The PDK used here is ASAP7 with modified .lib files: the timing, capacitance and power values were changed, while the .lef, .gds and wire RC files are unchanged. All results below are for the modified .lib, and differ from what the original PDK gives.

## config.mk

```make
export PLATFORM = asap7
export DESIGN_NAME = io_reset_clken_gen
export DESIGN_NICKNAME = d
export VERILOG_FILES = /design/src/rtl/io_clk_pkg.sv /design/src/rtl/io_clken_div.sv /design/src/rtl/io_reset_clken_gen.sv
export SDC_FILE = /design/constraint.sdc
export NUM_CORES = 1
export LEC_CHECK = 0
export BUFFER_PORTS_ARGS = -buffer_cell BUFx4_ASAP7_75t_R
export CELL_PAD_IN_SITES_DETAIL_PLACEMENT = 1
export CELL_PAD_IN_SITES_GLOBAL_PLACEMENT = 2
export CORE_MARGIN = 1
export CORE_UTILIZATION = 38
export CORNER = WC
export CTS_CLUSTER_DIAMETER = 5
export DETAILED_ROUTE_END_ITERATION = 6
export GPL_TIMING_DRIVEN = 0
export HOLD_SLACK_MARGIN = 3.0
export PLACE_DENSITY_LB_ADDON = 0.08
export SKIP_LAST_GASP = 1
export SLEW_MARGIN = 5
export SYNTH_ARGS = -nofsm -noshare
export SYNTH_HDL_FRONTEND = slang
export SYNTH_HIERARCHICAL = 1
export SYNTH_MINIMUM_KEEP_SIZE = 0
export SYNTH_SLANG_ARGS = --single-unit
export WC_NLDM_LIB_FILES = /design/modified/asap7sc7p5t_AO_RVT_SS_nldm_211120.lib /design/modified/asap7sc7p5t_INVBUF_RVT_SS_nldm_220122.lib /design/modified/asap7sc7p5t_OA_RVT_SS_nldm_211120.lib /design/modified/asap7sc7p5t_SIMPLE_RVT_SS_nldm_211120.lib /design/modified/asap7sc7p5t_SEQ_RVT_SS_nldm_220123.lib
```

## constraint.sdc

```tcl
# times in ps, capacitances in fF
create_clock -name clk -period 230 [get_ports clk]
set_input_delay 23 -clock clk [delete_from_list [all_inputs] [get_ports clk]]
set_output_delay 23 -clock clk [all_outputs]
set_load 0.5 [all_outputs]
```

## src/rtl/io_clk_pkg.sv

```systemverilog
// Shared types and default divide constants for the I/O reset sequencer and clock-enable generator.
package io_clk_pkg;

  typedef enum logic [1:0] {HOLD, STRETCH, RELEASE, RUN} rstseq_state_t;

  localparam int PROC_CLK_DIVIDE = 3;
  localparam int VGA_CLK_DIVIDE  = 2;

endpackage

```

## src/rtl/io_clken_div.sv

```systemverilog
// Per-channel clock-enable divider: one-cycle strobe every DIVIDE cycles while the channel is out of reset.
module io_clken_div #(
  parameter int              DIV_W  = 8,
  parameter logic [DIV_W-1:0] DIVIDE = DIV_W'(1)
) (
  input  logic clk,
  input  logic rst_n,
  input  logic hold,
  output logic clk_en
);

  localparam logic [DIV_W-1:0] LAST = DIVIDE - 1'b1;

  if (DIVIDE == '0) begin : g_bad_divide
    $error("io_clken_div: DIVIDE must be non-zero");
  end

  logic [DIV_W-1:0] div_cnt;

  // Held at zero while in reset so the first strobe lands DIVIDE-1 cycles after release.
  always_ff @(posedge clk or negedge rst_n) begin
    if (!rst_n) begin
      div_cnt <= '0;
    end else if (hold || (div_cnt == LAST)) begin
      div_cnt <= '0;
    end else begin
      div_cnt <= div_cnt + 1'b1;
    end
  end

  assign clk_en = ~hold & (div_cnt == LAST);

endmodule

```

## src/rtl/io_reset_clken_gen.sv

```systemverilog
// Reset sequencer: synchronises the MMCM lock, stretches reset, releases channels in order,
// and drives one clock-enable divider per channel on the single system clock.
module io_reset_clken_gen
  import io_clk_pkg::*;
#(
  parameter int                      NUM_CH        = 2,
  parameter int                      DIV_W         = 8,
  parameter logic [NUM_CH*DIV_W-1:0] CH_DIVIDE     = {DIV_W'(VGA_CLK_DIVIDE), DIV_W'(PROC_CLK_DIVIDE)},
  parameter int                      SYNC_STAGES   = 2,
  parameter int                      RESET_STRETCH = 16,
  parameter int                      RELEASE_GAP   = 4
) (
  input  logic              clk,
  input  logic              rst_n,
  input  logic              locked_in,
  input  logic              soft_rst_req,
  output logic [NUM_CH-1:0] rst_out,
  output logic [NUM_CH-1:0] clk_en,
  output logic              all_ready
);

  localparam int STRETCH_W = (RESET_STRETCH > 1) ? $clog2(RESET_STRETCH) : 1;
  localparam int GAP_W     = (RELEASE_GAP > 1) ? $clog2(RELEASE_GAP) : 1;
  localparam int IDX_W     = (NUM_CH > 1) ? $clog2(NUM_CH) : 1;

  localparam logic [STRETCH_W-1:0] STRETCH_LAST = STRETCH_W'(RESET_STRETCH - 1);
  localparam logic [GAP_W-1:0]     GAP_LAST     = GAP_W'(RELEASE_GAP - 1);
  localparam logic [IDX_W-1:0]     IDX_LAST     = IDX_W'(NUM_CH - 1);

  if (NUM_CH < 1) begin : g_bad_num_ch
    $error("io_reset_clken_gen: NUM_CH must be at least 1");
  end
  if (SYNC_STAGES < 2) begin : g_bad_sync
    $error("io_reset_clken_gen: SYNC_STAGES must be at least 2");
  end
  if ((RESET_STRETCH < 1) || (RELEASE_GAP < 1)) begin : g_bad_timing
    $error("io_reset_clken_gen: RESET_STRETCH and RELEASE_GAP must be at least 1");
  end

  logic [SYNC_STAGES-1:0] sync_ff;
  logic                   lock_sync;

  always_ff @(posedge clk or negedge rst_n) begin
    if (!rst_n) begin
      sync_ff <= '0;
    end else begin
      sync_ff <= {sync_ff[SYNC_STAGES-2:0], locked_in};
    end
  end

  assign lock_sync = sync_ff[SYNC_STAGES-1];

  rstseq_state_t         state, state_next;
  logic [STRETCH_W-1:0]  stretch_cnt, stretch_next;
  logic [GAP_W-1:0]      gap_cnt, gap_next;
  logic [IDX_W-1:0]      idx, idx_next, idx_inc;
  logic [NUM_CH-1:0]     rst_next;
  logic                  ready_next;
  logic                  abort;

  assign abort   = ~lock_sync | soft_rst_req;
  assign idx_inc = idx + 1'b1;

  always_ff @(posedge clk or negedge rst_n) begin
    if (!rst_n) begin
      state       <= HOLD;
      stretch_cnt <= '0;
      gap_cnt     <= '0;
      idx         <= '0;
      rst_out     <= '1;
      all_ready   <= 1'b0;
    end else begin
      state       <= state_next;
      stretch_cnt <= stretch_next;
      gap_cnt     <= gap_next;
      idx         <= idx_next;
      rst_out     <= rst_next;
      all_ready   <= ready_next;
    end
  end

  // Abort outranks every other transition; once out of HOLD any lock loss or soft request re-resets all.
  always_comb begin
    state_next   = state;
    stretch_next = stretch_cnt;
    gap_next     = gap_cnt;
    idx_next     = idx;
    rst_next     = rst_out;
    ready_next   = all_ready;

    if ((state != HOLD) && abort) begin
      state_next   = HOLD;
      stretch_next = '0;
      gap_next     = '0;
      idx_next     = '0;
      rst_next     = '1;
      ready_next   = 1'b0;
    end else begin
      case (state)
        HOLD: begin
          if (!abort) begin
            state_next   = STRETCH;
            stretch_next = '0;
          end
        end
        STRETCH: begin
          if (stretch_cnt == STRETCH_LAST) begin
            rst_next[0] = 1'b0;
            idx_next    = '0;
            gap_next    = '0;
            if (NUM_CH == 1) begin
              state_next = RUN;
              ready_next = 1'b1;
            end else begin
              state_next = RELEASE;
            end
          end else begin
            stretch_next = stretch_cnt + 1'b1;
          end
        end
        RELEASE: begin
          if (gap_cnt == GAP_LAST) begin
            idx_next          = idx_inc;
            gap_next          = '0;
            rst_next[idx_inc] = 1'b0;
            if (idx_inc == IDX_LAST) begin
              state_next = RUN;
              ready_next = 1'b1;
            end
          end else begin
            gap_next = gap_cnt + 1'b1;
          end
        end
        default: begin
        end
      endcase
    end
  end

  for (genvar i = 0; i < NUM_CH; i++) begin : g_ch
    io_clken_div #(
      .DIV_W  (DIV_W),
      .DIVIDE (CH_DIVIDE[i*DIV_W +: DIV_W])
    ) u_div (
      .clk    (clk),
      .rst_n  (rst_n),
      .hold   (rst_out[i]),
      .clk_en (clk_en[i])
    );
  end

endmodule

```

## asap7_excerpts/config.mk

```make
# Some lines of asap7/config.mk
# A value set with ?= is a default, which the design's own settings replace.
export DONT_USE_CELLS          = *x1p*_ASAP7* *xp*_ASAP7*
export DONT_USE_CELLS          += SDF* ICG*
export PLACE_DENSITY ?= 0.60
export MIN_ROUTING_LAYER       ?= M2
export MIN_CLK_ROUTING_LAYER   ?= M4
export MAX_ROUTING_LAYER       ?= M7
```

## asap7_excerpts/tech.lef

```lef
# Some lines of asap7/lef/asap7_tech_1x_201209.lef
LAYER M2
  TYPE ROUTING ;
  DIRECTION HORIZONTAL ;
  WIDTH 0.018 ;
  PITCH 0.045 0.036 ;
END M2
LAYER M3
  TYPE ROUTING ;
  DIRECTION VERTICAL ;
  PITCH 0.036 ;
  WIDTH 0.018 ;
END M3
LAYER M4
  TYPE ROUTING ;
  DIRECTION HORIZONTAL ;
  PITCH 0.048 ;
  WIDTH 0.024 ;
END M4
LAYER M5
  TYPE ROUTING ;
  DIRECTION VERTICAL ;
  PITCH 0.048 ;
  WIDTH 0.024 ;
END M5
LAYER M6
  TYPE ROUTING ;
  DIRECTION HORIZONTAL ;
  PITCH 0.064 ;
  WIDTH 0.032 ;
END M6
LAYER M7
  TYPE ROUTING ;
  DIRECTION VERTICAL ;
  PITCH 0.064 ;
  WIDTH 0.032 ;
  TYPE ROUTING ;
  DIRECTION VERTICAL ;
END M7
# Some lines of asap7/lef/asap7sc7p5t_28_R_1x_220121a.lef
SITE asap7sc7p5t
  CLASS CORE ;
  SIZE 0.054 BY 0.270 ;
END asap7sc7p5t
```

## asap7_excerpts/setRC.tcl

```tcl
# Some lines of asap7/setRC.tcl
# kohm/um and fF/um, for estimates until the routed wires are extracted.
set_layer_rc -layer M2 -resistance 4.62311E-02 -capacitance 1.84542E-01
set_layer_rc -layer M3 -resistance 3.63251E-02 -capacitance 1.53955E-01
set_layer_rc -layer M4 -resistance 2.03083E-02 -capacitance 1.89434E-01
set_layer_rc -layer M5 -resistance 1.93005E-02 -capacitance 1.71593E-01
set_layer_rc -layer M6 -resistance 1.18619E-02 -capacitance 1.76146E-01
set_layer_rc -layer M7 -resistance 1.25311E-02 -capacitance 1.47030E-01
set_wire_rc -signal -resistance 3.23151E-02 -capacitance 1.73323E-01
set_wire_rc -clock -resistance 5.13971E-02 -capacitance 1.44549E-01
```

## asap7_excerpts/modified/cells.lib

```liberty
/* modified .lib: these are not the original PDK's values */
/* Excerpt of the modified library that the flow read. It holds, for a selection of cell families,
   the type with the most total area after synthesis. Some cells of the worst setup path after
   synthesis are included. Some of that path's arcs have their delay table, with only the index
   points near the path's slews and loads. Of an arc's conditions, only those that set its delay on
   the path are kept. The other tables are samples, cut to their first index points. Units and
   nominal conditions, the same in each file, are given once. Other cells, attributes and tables are
   omitted. */
/* /design/modified/asap7sc7p5t_AO_RVT_SS_nldm_211120.lib (modified) */
library (asap7sc7p5t_AO_RVT_SS_nldm_211120) {
  delay_model : table_lookup;
  capacitive_load_unit (1,ff);
  leakage_power_unit : "1pW";
  time_unit : "1ps";
  voltage_unit : "1V";
  nom_voltage : 0.63;
  lu_table_template (delay_template_7x7_x1) {
    variable_1 : input_net_transition;
    variable_2 : total_output_net_capacitance;
  }
  cell (AO21x2_ASAP7_75t_R) {
    area : 0.10206;
    pin (Y) {
      direction : output;
      function : "(A1 * A2) + (B)";
      timing () {
        related_pin : "B";
        timing_sense : positive_unate;
        timing_type : combinational;
        when : "(!A1 * A2)";
        cell_rise (delay_template_7x7_x1) {
          index_1 ("10, 20");
          index_2 ("1.44, 2.88");
          values ( \
            "14.1891, 17.2213", \
            "16.3293, 19.377" \
          );
        }
      }
    }
    pin (A1) {
      direction : input;
      capacitance : 0.571598;
    }
    pin (A2) {
      direction : input;
      capacitance : 0.587951;
    }
    pin (B) {
      direction : input;
      capacitance : 0.58862;
    }
  }
  cell (AO32x1_ASAP7_75t_R) {
    area : 0.11664;
    leakage_power () {
      value : 1298.15;
    }
    pin (Y) {
      direction : output;
      function : "(A1 * A2 * A3) + (B1 * B2)";
    }
    pin (A1) {
      direction : input;
      capacitance : 0.518346;
    }
    pin (A2) {
      direction : input;
      capacitance : 0.424968;
    }
    pin (A3) {
      direction : input;
      capacitance : 0.478581;
    }
    pin (B1) {
      direction : input;
      capacitance : 0.461085;
    }
    pin (B2) {
      direction : input;
      capacitance : 0.414134;
    }
  }
}
/* /design/modified/asap7sc7p5t_INVBUF_RVT_SS_nldm_220122.lib (modified) */
library (asap7sc7p5t_INVBUF_RVT_SS_nldm_211120) {
  lu_table_template (delay_template_7x7_x1) {
    variable_1 : input_net_transition;
    variable_2 : total_output_net_capacitance;
  }
  cell (BUFx3_ASAP7_75t_R) {
    area : 0.08748;
    pin (Y) {
      direction : output;
      function : "A";
      timing () {
        related_pin : "A";
        timing_sense : positive_unate;
        timing_type : combinational;
        cell_rise (delay_template_7x7_x1) {
          index_1 ("10, 20, 40");
          index_2 ("2.88, 5.76, 11.52");
          values ( \
            "26.3294, 32.8324, 45.1058", \
            "29.9508, 36.4447, 48.7139", \
            "36.4968, 42.9616, 55.222" \
          );
        }
      }
    }
    pin (A) {
      direction : input;
      capacitance : 0.664109;
    }
  }
  cell (BUFx6f_ASAP7_75t_R) {
    area : 0.1458;
    leakage_power () {
      value : 3564.36;
    }
    pin (Y) {
      direction : output;
      function : "A";
    }
    pin (A) {
      direction : input;
      capacitance : 1.26474;
    }
  }
  cell (INVx1_ASAP7_75t_R) {
    area : 0.04374;
    leakage_power () {
      value : 742.516;
    }
    pin (Y) {
      direction : output;
      function : "!A";
      timing () {
        related_pin : "A";
        timing_sense : negative_unate;
        timing_type : combinational;
        cell_rise (delay_template_7x7_x1) {
          index_1 ("5, 10, 20");
          index_2 ("0.72, 1.44, 2.88");
          values ( \
            "8.64435, 12.7223, 20.7745", \
            "10.1838, 14.2898, 22.3513", \
            "13.2327, 17.4251, 25.5046" \
          );
        }
      }
    }
    pin (A) {
      direction : input;
      capacitance : 0.763971;
    }
  }
}
/* /design/modified/asap7sc7p5t_OA_RVT_SS_nldm_211120.lib (modified) */
library (asap7sc7p5t_OA_RVT_SS_nldm_211120) {
  lu_table_template (delay_template_7x7_x1) {
    variable_1 : input_net_transition;
    variable_2 : total_output_net_capacitance;
  }
  cell (OAI21x1_ASAP7_75t_R) {
    area : 0.11664;
    leakage_power () {
      value : 1527.37;
    }
    pin (Y) {
      direction : output;
      function : "(!A1 * !A2) + (!B)";
      timing () {
        related_pin : "A1";
        timing_sense : negative_unate;
        timing_type : combinational;
        cell_rise (delay_template_7x7_x1) {
          index_1 ("5, 10, 20");
          index_2 ("0.72, 1.44");
          values ( \
            "10.4273, 13.6539", \
            "11.4008, 14.6121", \
            "13.4884, 16.7077" \
          );
        }
      }
    }
    pin (A1) {
      direction : input;
      capacitance : 1.26474;
    }
    pin (A2) {
      direction : input;
      capacitance : 1.07547;
    }
    pin (B) {
      direction : input;
      capacitance : 1.4361;
    }
  }
}
/* /design/modified/asap7sc7p5t_SIMPLE_RVT_SS_nldm_211120.lib (modified) */
library (asap7sc7p5t_SIMPLE_RVT_SS_nldm_211120) {
  lu_table_template (delay_template_7x7_x1) {
    variable_1 : input_net_transition;
    variable_2 : total_output_net_capacitance;
  }
  power_lut_template (power_template_7x7_x1) {
    variable_1 : input_transition_time;
    variable_2 : total_output_net_capacitance;
  }
  cell (AND3x1_ASAP7_75t_R) {
    area : 0.08748;
    leakage_power () {
      value : 889.602;
    }
    pin (Y) {
      direction : output;
      function : "(A * B * C)";
      timing () {
        related_pin : "C";
        timing_sense : positive_unate;
        timing_type : combinational;
        cell_rise (delay_template_7x7_x1) {
          index_1 ("20, 40, 80");
          index_2 ("0.72, 1.44, 2.88");
          values ( \
            "34.0871, 39.4289, 48.7496", \
            "37.5228, 42.8853, 52.1869", \
            "43.0805, 48.5933, 58.1442" \
          );
        }
      }
      internal_power () {
        related_pin : "C";
        rise_power (power_template_7x7_x1) {
          index_1 ("5, 10");
          index_2 ("0.72, 1.44, 2.88");
          values ( \
            "0.0888481, 0.0921498, 0.0955446", \
            "0.0867277, 0.089956, 0.0933474" \
          );
        }
      }
    }
    pin (A) {
      direction : input;
      capacitance : 0.707782;
    }
    pin (B) {
      direction : input;
      capacitance : 0.659362;
    }
    pin (C) {
      direction : input;
      capacitance : 0.658342;
    }
  }
  cell (NAND2x1_ASAP7_75t_R) {
    area : 0.08748;
    leakage_power () {
      value : 601.741;
    }
    pin (Y) {
      direction : output;
      function : "(!A) + (!B)";
      timing () {
        related_pin : "A";
        timing_sense : negative_unate;
        timing_type : combinational;
        cell_rise (delay_template_7x7_x1) {
          index_1 ("5, 10");
          index_2 ("0.72, 1.44, 2.88");
          values ( \
            "7.85002, 10.3392, 15.2125", \
            "8.71229, 11.2228, 16.1164" \
          );
        }
      }
      internal_power () {
        related_pin : "B";
        rise_power (power_template_7x7_x1) {
          index_1 ("5, 10, 20");
          index_2 ("0.72, 1.44");
          values ( \
            "0.143996, 0.1485", \
            "0.138082, 0.143721", \
            "0.133489, 0.136531" \
          );
        }
      }
    }
    pin (A) {
      direction : input;
      capacitance : 1.23936;
    }
    pin (B) {
      direction : input;
      capacitance : 1.23875;
    }
  }
  cell (NOR2x1_ASAP7_75t_R) {
    area : 0.08748;
    leakage_power () {
      value : 1352.53;
    }
    pin (Y) {
      direction : output;
      function : "(!A * !B)";
      timing () {
        related_pin : "A";
        timing_sense : negative_unate;
        timing_type : combinational;
        cell_rise (delay_template_7x7_x1) {
          index_1 ("20, 40, 80");
          index_2 ("0.72, 1.44");
          values ( \
            "18.0342, 22.6594", \
            "21.8498, 27.3503", \
            "26.3191, 33.2987" \
          );
        }
      }
    }
    pin (A) {
      direction : input;
      capacitance : 1.07183;
    }
    pin (B) {
      direction : input;
      capacitance : 1.08945;
    }
  }
  cell (OR3x1_ASAP7_75t_R) {
    area : 0.08748;
    leakage_power () {
      value : 721.044;
    }
    pin (Y) {
      direction : output;
      function : "(A) + (B) + (C)";
      timing () {
        related_pin : "A";
        timing_sense : positive_unate;
        timing_type : combinational;
        cell_rise (delay_template_7x7_x1) {
          index_1 ("5, 10, 20");
          index_2 ("0.72, 1.44");
          values ( \
            "10.7804, 13.5115", \
            "11.7578, 14.5023", \
            "13.7068, 16.4367" \
          );
        }
      }
    }
    pin (A) {
      direction : input;
      capacitance : 0.757867;
    }
    pin (B) {
      direction : input;
      capacitance : 0.705046;
    }
    pin (C) {
      direction : input;
      capacitance : 0.705765;
    }
  }
  cell (TIEHIx1_ASAP7_75t_R) {
    area : 0.04374;
    leakage_power () {
      value : 1.07209;
    }
    pin (H) {
      direction : output;
      function : "1";
    }
  }
  cell (XOR2x2_ASAP7_75t_R) {
    area : 0.16038;
    leakage_power () {
      value : 1612.85;
    }
    pin (Y) {
      direction : output;
      function : "(A * !B) + (!A * B)";
      timing () {
        related_pin : "A";
        timing_sense : positive_unate;
        timing_type : combinational;
        when : "!B";
        cell_rise (delay_template_7x7_x1) {
          index_1 ("5, 10, 20");
          index_2 ("1.44, 2.88");
          values ( \
            "23.0016, 27.2531", \
            "24.0158, 28.2582", \
            "25.763, 30.0052" \
          );
        }
      }
    }
    pin (A) {
      direction : input;
      capacitance : 1.04212;
    }
    pin (B) {
      direction : input;
      capacitance : 1.10842;
    }
  }
}
/* /design/modified/asap7sc7p5t_SEQ_RVT_SS_nldm_220123.lib (modified) */
library (asap7sc7p5t_SEQ_RVT_SS_nldm_220123) {
  lu_table_template (delay_template_7x7) {
    variable_1 : input_net_transition;
    variable_2 : total_output_net_capacitance;
  }
  power_lut_template (passive_power_template_7x1) {
    variable_1 : input_transition_time;
  }
  cell (DFFASRHQNx1_ASAP7_75t_R) {
    area : 0.37908;
    leakage_power () {
      value : 2602.85;
    }
    pin (QN) {
      direction : output;
      function : "IQN";
      timing () {
        related_pin : "CLK";
        timing_sense : non_unate;
        timing_type : rising_edge;
        cell_fall (delay_template_7x7) {
          index_1 ("5, 10");
          index_2 ("1.44, 2.88");
          values ( \
            "47.5402, 55.0638", \
            "48.5223, 56.0475" \
          );
        }
      }
    }
    pin (CLK) {
      direction : input;
      capacitance : 0.412283;
      internal_power () {
        when : "(!D * !RESETN * !SETN * !QN)";
        rise_power (passive_power_template_7x1) {
          index_1 ("5, 10, 20");
          values ( \
            "0.195287, 0.19384, 0.19155" \
          );
        }
      }
    }
    pin (D) {
      direction : input;
      capacitance : 0.50142;
    }
    pin (RESETN) {
      direction : input;
      capacitance : 0.668824;
    }
    pin (SETN) {
      direction : input;
      capacitance : 0.975089;
    }
    ff (IQN,IQNN) {
      clear : "!SETN";
      clocked_on : "CLK";
      next_state : "!D";
      preset : "!RESETN";
    }
  }
}
```

(results with the modified .lib)
* After elaboration in Yosys (flattened, before gate mapping) *
Cells that the tools add are included.

storage, ports and cells
  word-level logic and storage cells = 84
  register bits after elaboration = 30
  memories kept = 0
  memory bits (writable) = 0
  bits in read-only memories = 0
  bits of input ports = 4
  bits in latches = 0

cells by class
  equality and inequality tests = 11
  shifts and indexed selects = 0
  order comparisons = 2
  muxes and demuxes = 30
  divide/modulo/power cells = 0
  bitwise gates (word level) = 8
  reduce and logical (&&, ||, !) cells = 18
  $mul = 0
  add/sub/neg operators = 5

operator list
  operator                                                                number
  2-bit 2-to-1 mux                                                        10
  8-bit by 1-bit adder with 8-bit output (second input constant)          2
  8-bit 2-to-1 mux                                                        2
  3-bit inequality test (second input constant)                           5
  4-bit 2-to-1 mux                                                        3
  1-bit 2-to-1 mux                                                        9
  3-bit AND reduction                                                     3
  8-bit by 1-bit equality test with 1-bit output (second input constant)  1
  8-bit by 2-bit equality test with 1-bit output (second input constant)  1
  4-bit case mux with 2 select lines                                      1
  2-bit nonzero test                                                      4
  2-bit case mux with 3 select lines                                      1
  3-bit nonzero test                                                      2
  5-bit AND reduction                                                     1
  4-bit by 1-bit adder with 4-bit output (second input constant)          1
  2-bit equality test (second input constant)                             2
  4-bit equality test (second input constant)                             1
  1-bit case mux with 2 select lines                                      2
  2-bit case mux with 2 select lines                                      1
  2-bit AND reduction                                                     2
  4-bit nonzero test                                                      1
  1-bit NOT                                                               3
  2-bit by 1-bit adder with 2-bit output (second input constant)          1
  1-bit AND                                                               2
  11 further kinds                                                        13

* Logic depth before layout (Yosys ltp) *
  word-level depth = 10
  gate-level depth with buffers = 5

* Cells and area by module *
Netlist, hierarchy kept.

modules (own cells, without submodules)
  module                        cells an instance  area an instance (µm²)  times used
  io_reset_clken_gen            75                 10.993                  1
  io_clken_div (g_ch[1].u_div)  37                 5.963                   1
  io_clken_div (g_ch[0].u_div)  37                 5.949                   1

* Worst setup path before layout *
No wires, ideal clock.

  path kind = reg2reg
  start = reg sync_ff[1]
  end = reg idx
  library setup time = 17.1 ps
  period minus slack after synthesis = 224.7 ps
  slack = 5.3 ps
  data arrival time = 207.6 ps
  cell stages (with the launch flop) = 6
  buffers on the path = 1
  required time = 212.9 ps
  cells stage by stage = DFFASRHQNx1 NOR2x1 BUFx3 AND3x1 AND3x1 AO21x2

between the ends
  word-level cells in the longest chain between the ends = 5
  elaborated cells between the ends (all ways) = 8

RTL lines
  what                                                                          RTL line                  RTL
  start: declaration                                                            io_reset_clken_gen.sv:40  logic [SYNC_STAGES-1:0] sync_ff;
  start signal: assignment                                                      io_reset_clken_gen.sv:47  sync_ff <= {sync_ff[SYNC_STAGES-2:0], locked_in};
  1-bit NOT *                                                                   io_reset_clken_gen.sv:61  assign abort = ~lock_sync | soft_rst_req;
  1-bit OR *                                                                    io_reset_clken_gen.sv:61
  1-bit logical AND *                                                           io_reset_clken_gen.sv:91  if ((state != HOLD) && abort) begin
  3-bit inequality test (no line) / 3-bit nonzero test (equally long branches)  -
  3-bit AND reduction (no line)                                                 -
  end signal: assignment                                                        io_reset_clken_gen.sv:76  idx <= idx_next;
  end: declaration                                                              io_reset_clken_gen.sv:56  logic [IDX_W-1:0] idx, idx_next, idx_inc;

Mark *: on every way between the ends. The rest lies on a longest branch, timed or not.
A chain may end at the register's enable or synchronous reset.

* Final worst setup path *
  start = reg g_ch[1].u_div.div_cnt[7]
  end = out clk_en[1]

between the ends
  word-level cells in the longest chain between the ends = 2

RTL lines
  what                                            RTL line                  RTL
  start: declaration                              io_clken_div.sv:18        logic [DIV_W-1:0] div_cnt;
  start signal: assignment                        io_clken_div.sv:27        div_cnt <= div_cnt + 1'b1;
  8-bit by 1-bit equality test with 1-bit output  io_clken_div.sv:31        assign clk_en = ~hold & (div_cnt == LAST);
  1-bit AND                                       io_clken_div.sv:31
  end: declaration                                io_reset_clken_gen.sv:18  output logic [NUM_CH-1:0] clk_en,

Every way passes these cells.

* Use of the excerpt's cells after synthesis *
cells by type
  cell type         number  total area (µm²)
  DFFASRHQNx1       30      11.372
  NAND2x1           12      1.050
  AND3x1            10      0.875
  XOR2x2            5       0.802
  OR3x1             9       0.787
  INVx1             17      0.744
  AO32x1            6       0.700
  OAI21x1           6       0.700
  NOR2x1            5       0.437
  BUFx6f            2       0.292
  TIEHIx1           3       0.131
  AO21x2            1       0.102
  BUFx3             1       0.087
  other types (19)  42      4.826
  all cells         149     22.905

* Worst setup path after synthesis, arc by arc *
No wires, ideal clock.

start of the path
  path kind = reg2reg
  clock arrival at the launching flip-flop = 0.0 ps

arcs
  cell type    pins       edge in and out  slew at the input (ps)  fanout  output load (fF)  cell delay (ps)  arrival at the output (ps)
  DFFASRHQNx1  CLK -> QN  rise -> fall     0.0                     3       2.49              52.0             52.0
  NOR2x1       A -> Y     fall -> rise     29.6                    2       1.32              24.1             76.1
  BUFx3        A -> Y     rise -> rise     27.3                    10      7.12              41.7             117.8
  AND3x1       C -> Y     rise -> rise     38.6                    2       1.33              41.8             159.6
  AND3x1       B -> Y     rise -> rise     26.1                    1       0.58              34.3             193.9
  AO21x2       B -> Y     rise -> rise     17.2                    1       0.50              13.7             207.6

at the end point
  data arrival time = 207.6 ps
  required time = 212.9 ps
  slack = 5.3 ps

(results with the modified .lib)
==> flow_metrics.env <==
export IMPL_wl_um=436
export IMPL_grt_max_degree=31
export IMPL_num_io_pins=9
export IMPL_worst_slew_pin_slew_ps=103
export IMPL_hold_worst_slack_ps=7.70
export IMPL_clock_fmax_mhz=3930
export IMPL_grt_util_all_layers_pct=5.92
export IMPL_crit_type="reg -> out"
export IMPL_die_h_um=9.76
export IMPL_ff2ff_path_depth=4
export IMPL_slew_headroom_pct=67.7
export IMPL_dr_wl_m4_um=22
export IMPL_drt_initial_drc_count=21
export IMPL_detail_route_first_pass_iterations=4
export IMPL_worstSkewPairLatency_ps=71
export IMPL_cts_root_buf="BUFx2"
export IMPL_die_w_um=9.76
export IMPL_cts_buffers=5
export IMPL_die_area_sq_um=95.3
export IMPL_start_kind="flop"
export IMPL_antenna_left=0
export IMPL_n_antenna_cell=0
export IMPL_ir_drop_mv=1.59
export IMPL_syn_area_per_cell_sq_um=0.154
export IMPL_wl_m2_um=158
export IMPL_worst_path_max_fanout=2
export IMPL_skew_ps=6.94
export IMPL_path_buf_inv=1
export IMPL_cts_buffer_depth=2
export IMPL_yosysWarningCount=34
export IMPL_ys_seq_area_share_pct=49.6
export IMPL_report_final_slew_viol_count=0
export IMPL_vias=1673
export IMPL_coreArea_sq_um=58.4
export IMPL_hold_path_class="in -> async"
export IMPL_status="complete, but fails checks"
export IMPL_path_clk_slew_ps=42
export IMPL_ys_seq_elements=30
export IMPL_drive_gt1_share_pct=36.6
export IMPL_power_w=0.000144
export IMPL_slowest_stage="DFFASRHQNx1"
export IMPL_violations="setup timing"
export IMPL_worstSetupStartpoint="g_ch[1].u_div/div_cnt[7]"
export IMPL_start_util_pct=39.2
export IMPL_crit_family="simple AND/OR/NAND/NOR gates"
export IMPL_cts_max_level=2
export IMPL_area_growth_pct=26.0
export IMPL_cp_depth=4
export IMPL_worst_setup_path_end_kind="primary output"
export IMPL_powerDensity_nw_per_um2=5010
export IMPL_cts_sinks=30
export IMPL_tns_ps=-53.2
export IMPL_r2r_setup_slack_ps=-2
export IMPL_min_period_ps=255
export IMPL_fin_crit_sh_pct=111
export IMPL_critPathRequiredTime_ps=207
export IMPL_post_drt_wl_per_cell_um=1.60
export IMPL_gp_congestion=0.537
export IMPL_syn_area_sq_um=22.9
export IMPL_arrival_ps=232
export IMPL_vias_per_cell=6.15
export IMPL_portBuffers=8
export IMPL_synthCells=149
export IMPL_ys_types=32
export IMPL_fillers=395
export IMPL_dp_final_hpwl_um=285
export IMPL_rsz0062_at_grt="true"
export IMPL_fin_nets=221
export IMPL_grt_ovfl_total=0
export IMPL_routed_top_layer="M5"
export IMPL_cts_tree="done"
export IMPL_grt_pass1_vias=1678
export IMPL_num_rows=28
export IMPL_finalWorstSetupSlack_ps=-24.6
export IMPL_grt_pass1_wl_um=742
export IMPL_max_cap_viol_count=0
export IMPL_drc_errors=0
export IMPL_crit_path_max_incr_delay_ps=55
export IMPL_r2r_end="g_ch[1].u_div/div_cnt[5]"
export IMPL_setup_violations=4
export IMPL_routed_wl_m3_um=243
export IMPL_crit_chain="NAND2x1 -> OR5x2 -> NOR2x1 -> BUFx4f"
export IMPL_hold_violations=0
export IMPL_leakagePower_nw=212
export IMPL_critPathCapture="clk_en[1]"
export IMPL_reg2reg_from="g_ch[1].u_div/div_cnt[2]"
## worst reg2reg max path: cells and delay by family, from the launching register on
kind                   cells  stage delay [ps]
buffers and inverters      1               43
flip-flops                 1               58
AND/OR/NAND/NOR            2               82
XOR/XNOR                   1               37
## kinds of logic (layout without fill, tap and decap cells)
| group | count (synthesis) | after routing | share of synthesized area (%) |
|---|---|---|---|
| compound gates | 28 | 28 | 13.9 |
| flops | 30 | 30 | 49.6 |
| other cells | 3 | 30 | 0.573 |
| simple gates | 60 | 60 | 25.4 |
| buf+inv | 23 | 63 | 7.00 |
| xor+xnor | 5 | 5 | 3.50 |
## worst min path at each step
stage,from,endpoint,slack (ps),cells after the start
detailed placement,sync_ff[0],sync_ff[1],38,1
finish,rst_n,g_ch[1].u_div/div_cnt[0],8,2
global placement,sync_ff[0],sync_ff[1],38,1
floorplan,rst_n,rst_out[0],0.3,0
global route,rst_n,g_ch[0].u_div/div_cnt[5],7,2
CTS,rst_n,g_ch[1].u_div/div_cnt[0],9,2
## registers in the layout, summed over array words and instances, names as in the netlist
signal	count
g_ch.u_div/div_cnt	16
stretch_cnt	4
gap_cnt	2
rst_out	2
state	2
sync_ff	2
all_ready	1
idx	1
## layout by cell type (no fill, tap or decap), types with 3 or more instances in the layout
cell         netlist  layout
OAI21x1            6       6
NOR2x1             5       5
OR4x1              4       4
DFFASRHQNx1       30      30
BUFx2              0      26
OR3x1              9       9
TIEHIx1            3      30
OA21x2             4       4
AND2x2             3       3
AO21x1             4       4
AO32x1             6       6
NAND2x1           12      12
BUFx4              0       6
AND3x1            10      10
BUFx3              1       7
INVx2              0       3
XOR2x2             5       5
OA211x2            3       3
OR5x2              3       4
AND4x2             7       7
BUFx6f             2       3
INVx1             17      15
## power by group
| group | total [W] | internal [W] | leakage, nW | switching [W] |
|---|---|---|---|---|
| registers | 0.0000688 | 0.0000671 | 37.9 | 0.00000166 |
| logic | 0.0000217 | 0.00000821 | 171 | 0.0000133 |
| clock network | 0.0000539 | 0.0000164 | 3.34 | 0.0000375 |
| total | 0.000144 | 0.0000917 | 212 | 0.0000525 |
## metal layers
metal	up-vias	track usage, %
M7	-	0
M6	0	0
M5	0	1.76
M4	14	1.98
M3	68	13.3
M2	961	11.6
M1	630	-
## cells in the mapped netlist
cell type,number,area [sq um]
OR3x1,9,0.787
AO21x1,4,0.350
BUFx12f,1,0.262
DFFASRHQNx1,30,11.4
AND3x1,10,0.875
INVx5,1,0.102
BUFx4f,1,0.117
NAND2x1,12,1.05
OA21x2,4,0.408
AO32x1,6,0.700
OR4x2,2,0.233
OA211x2,3,0.350
AND4x2,7,0.816
AND2x2,3,0.262
OAI21x1,6,0.700
AOI22x1,1,0.146
OR5x1,1,0.117
XOR2x2,5,0.802
BUFx6f,2,0.292
INVx1,17,0.744
NOR2x1,5,0.437
OR5x2,3,0.394
AOI211x1,1,0.175
AOI21x1,1,0.117
AO22x1,1,0.131
OR4x1,4,0.408
TIEHIx1,3,0.131
BUFx3,1,0.0875
OR2x2,2,0.175
NOR3x1,1,0.160
AND4x1,1,0.102
AO21x2,1,0.102
## stage by stage
step                worst slack (ps)  instances  area, sq um  utilization (%)
floorplan                       5.30        176         24.1                -
global placement               -9.35        240         26.5             45.5
detailed placement             -8.41        240         26.5             45.5
CTS                            -26.5        269         28.7             49.1
global route                   -35.5        272         28.9             49.4
finish                         -24.6        272         28.9             49.4
## cell type report
class,count,area (sq um),share of cell area [%]
Timing Repair Buffer,37,3.13,10.9
Clock buffer,5,0.365,1.26
Tap cell,56,1.63,5.66
Inverter,18,0.889,3.08
Clock inverter,1,0.0437,0.152
Multi-Input combinational cell,93,9.81,34.0
Tie cell,30,1.31,4.55
Buffer,2,0.292,1.01
Sequential cell,30,11.4,39.4
## what timing repair did
action                                 4_1_cts  5_1_grt
hold buffers                                 3        0
endpoints found under the hold margin       31        0
resized for setup                            5       10
cloned                                       0        0
setup endpoints to repair                    4        9
setup buffers                               22        4
pin swaps                                    2        6
Power figures use the tool's default switching activity.
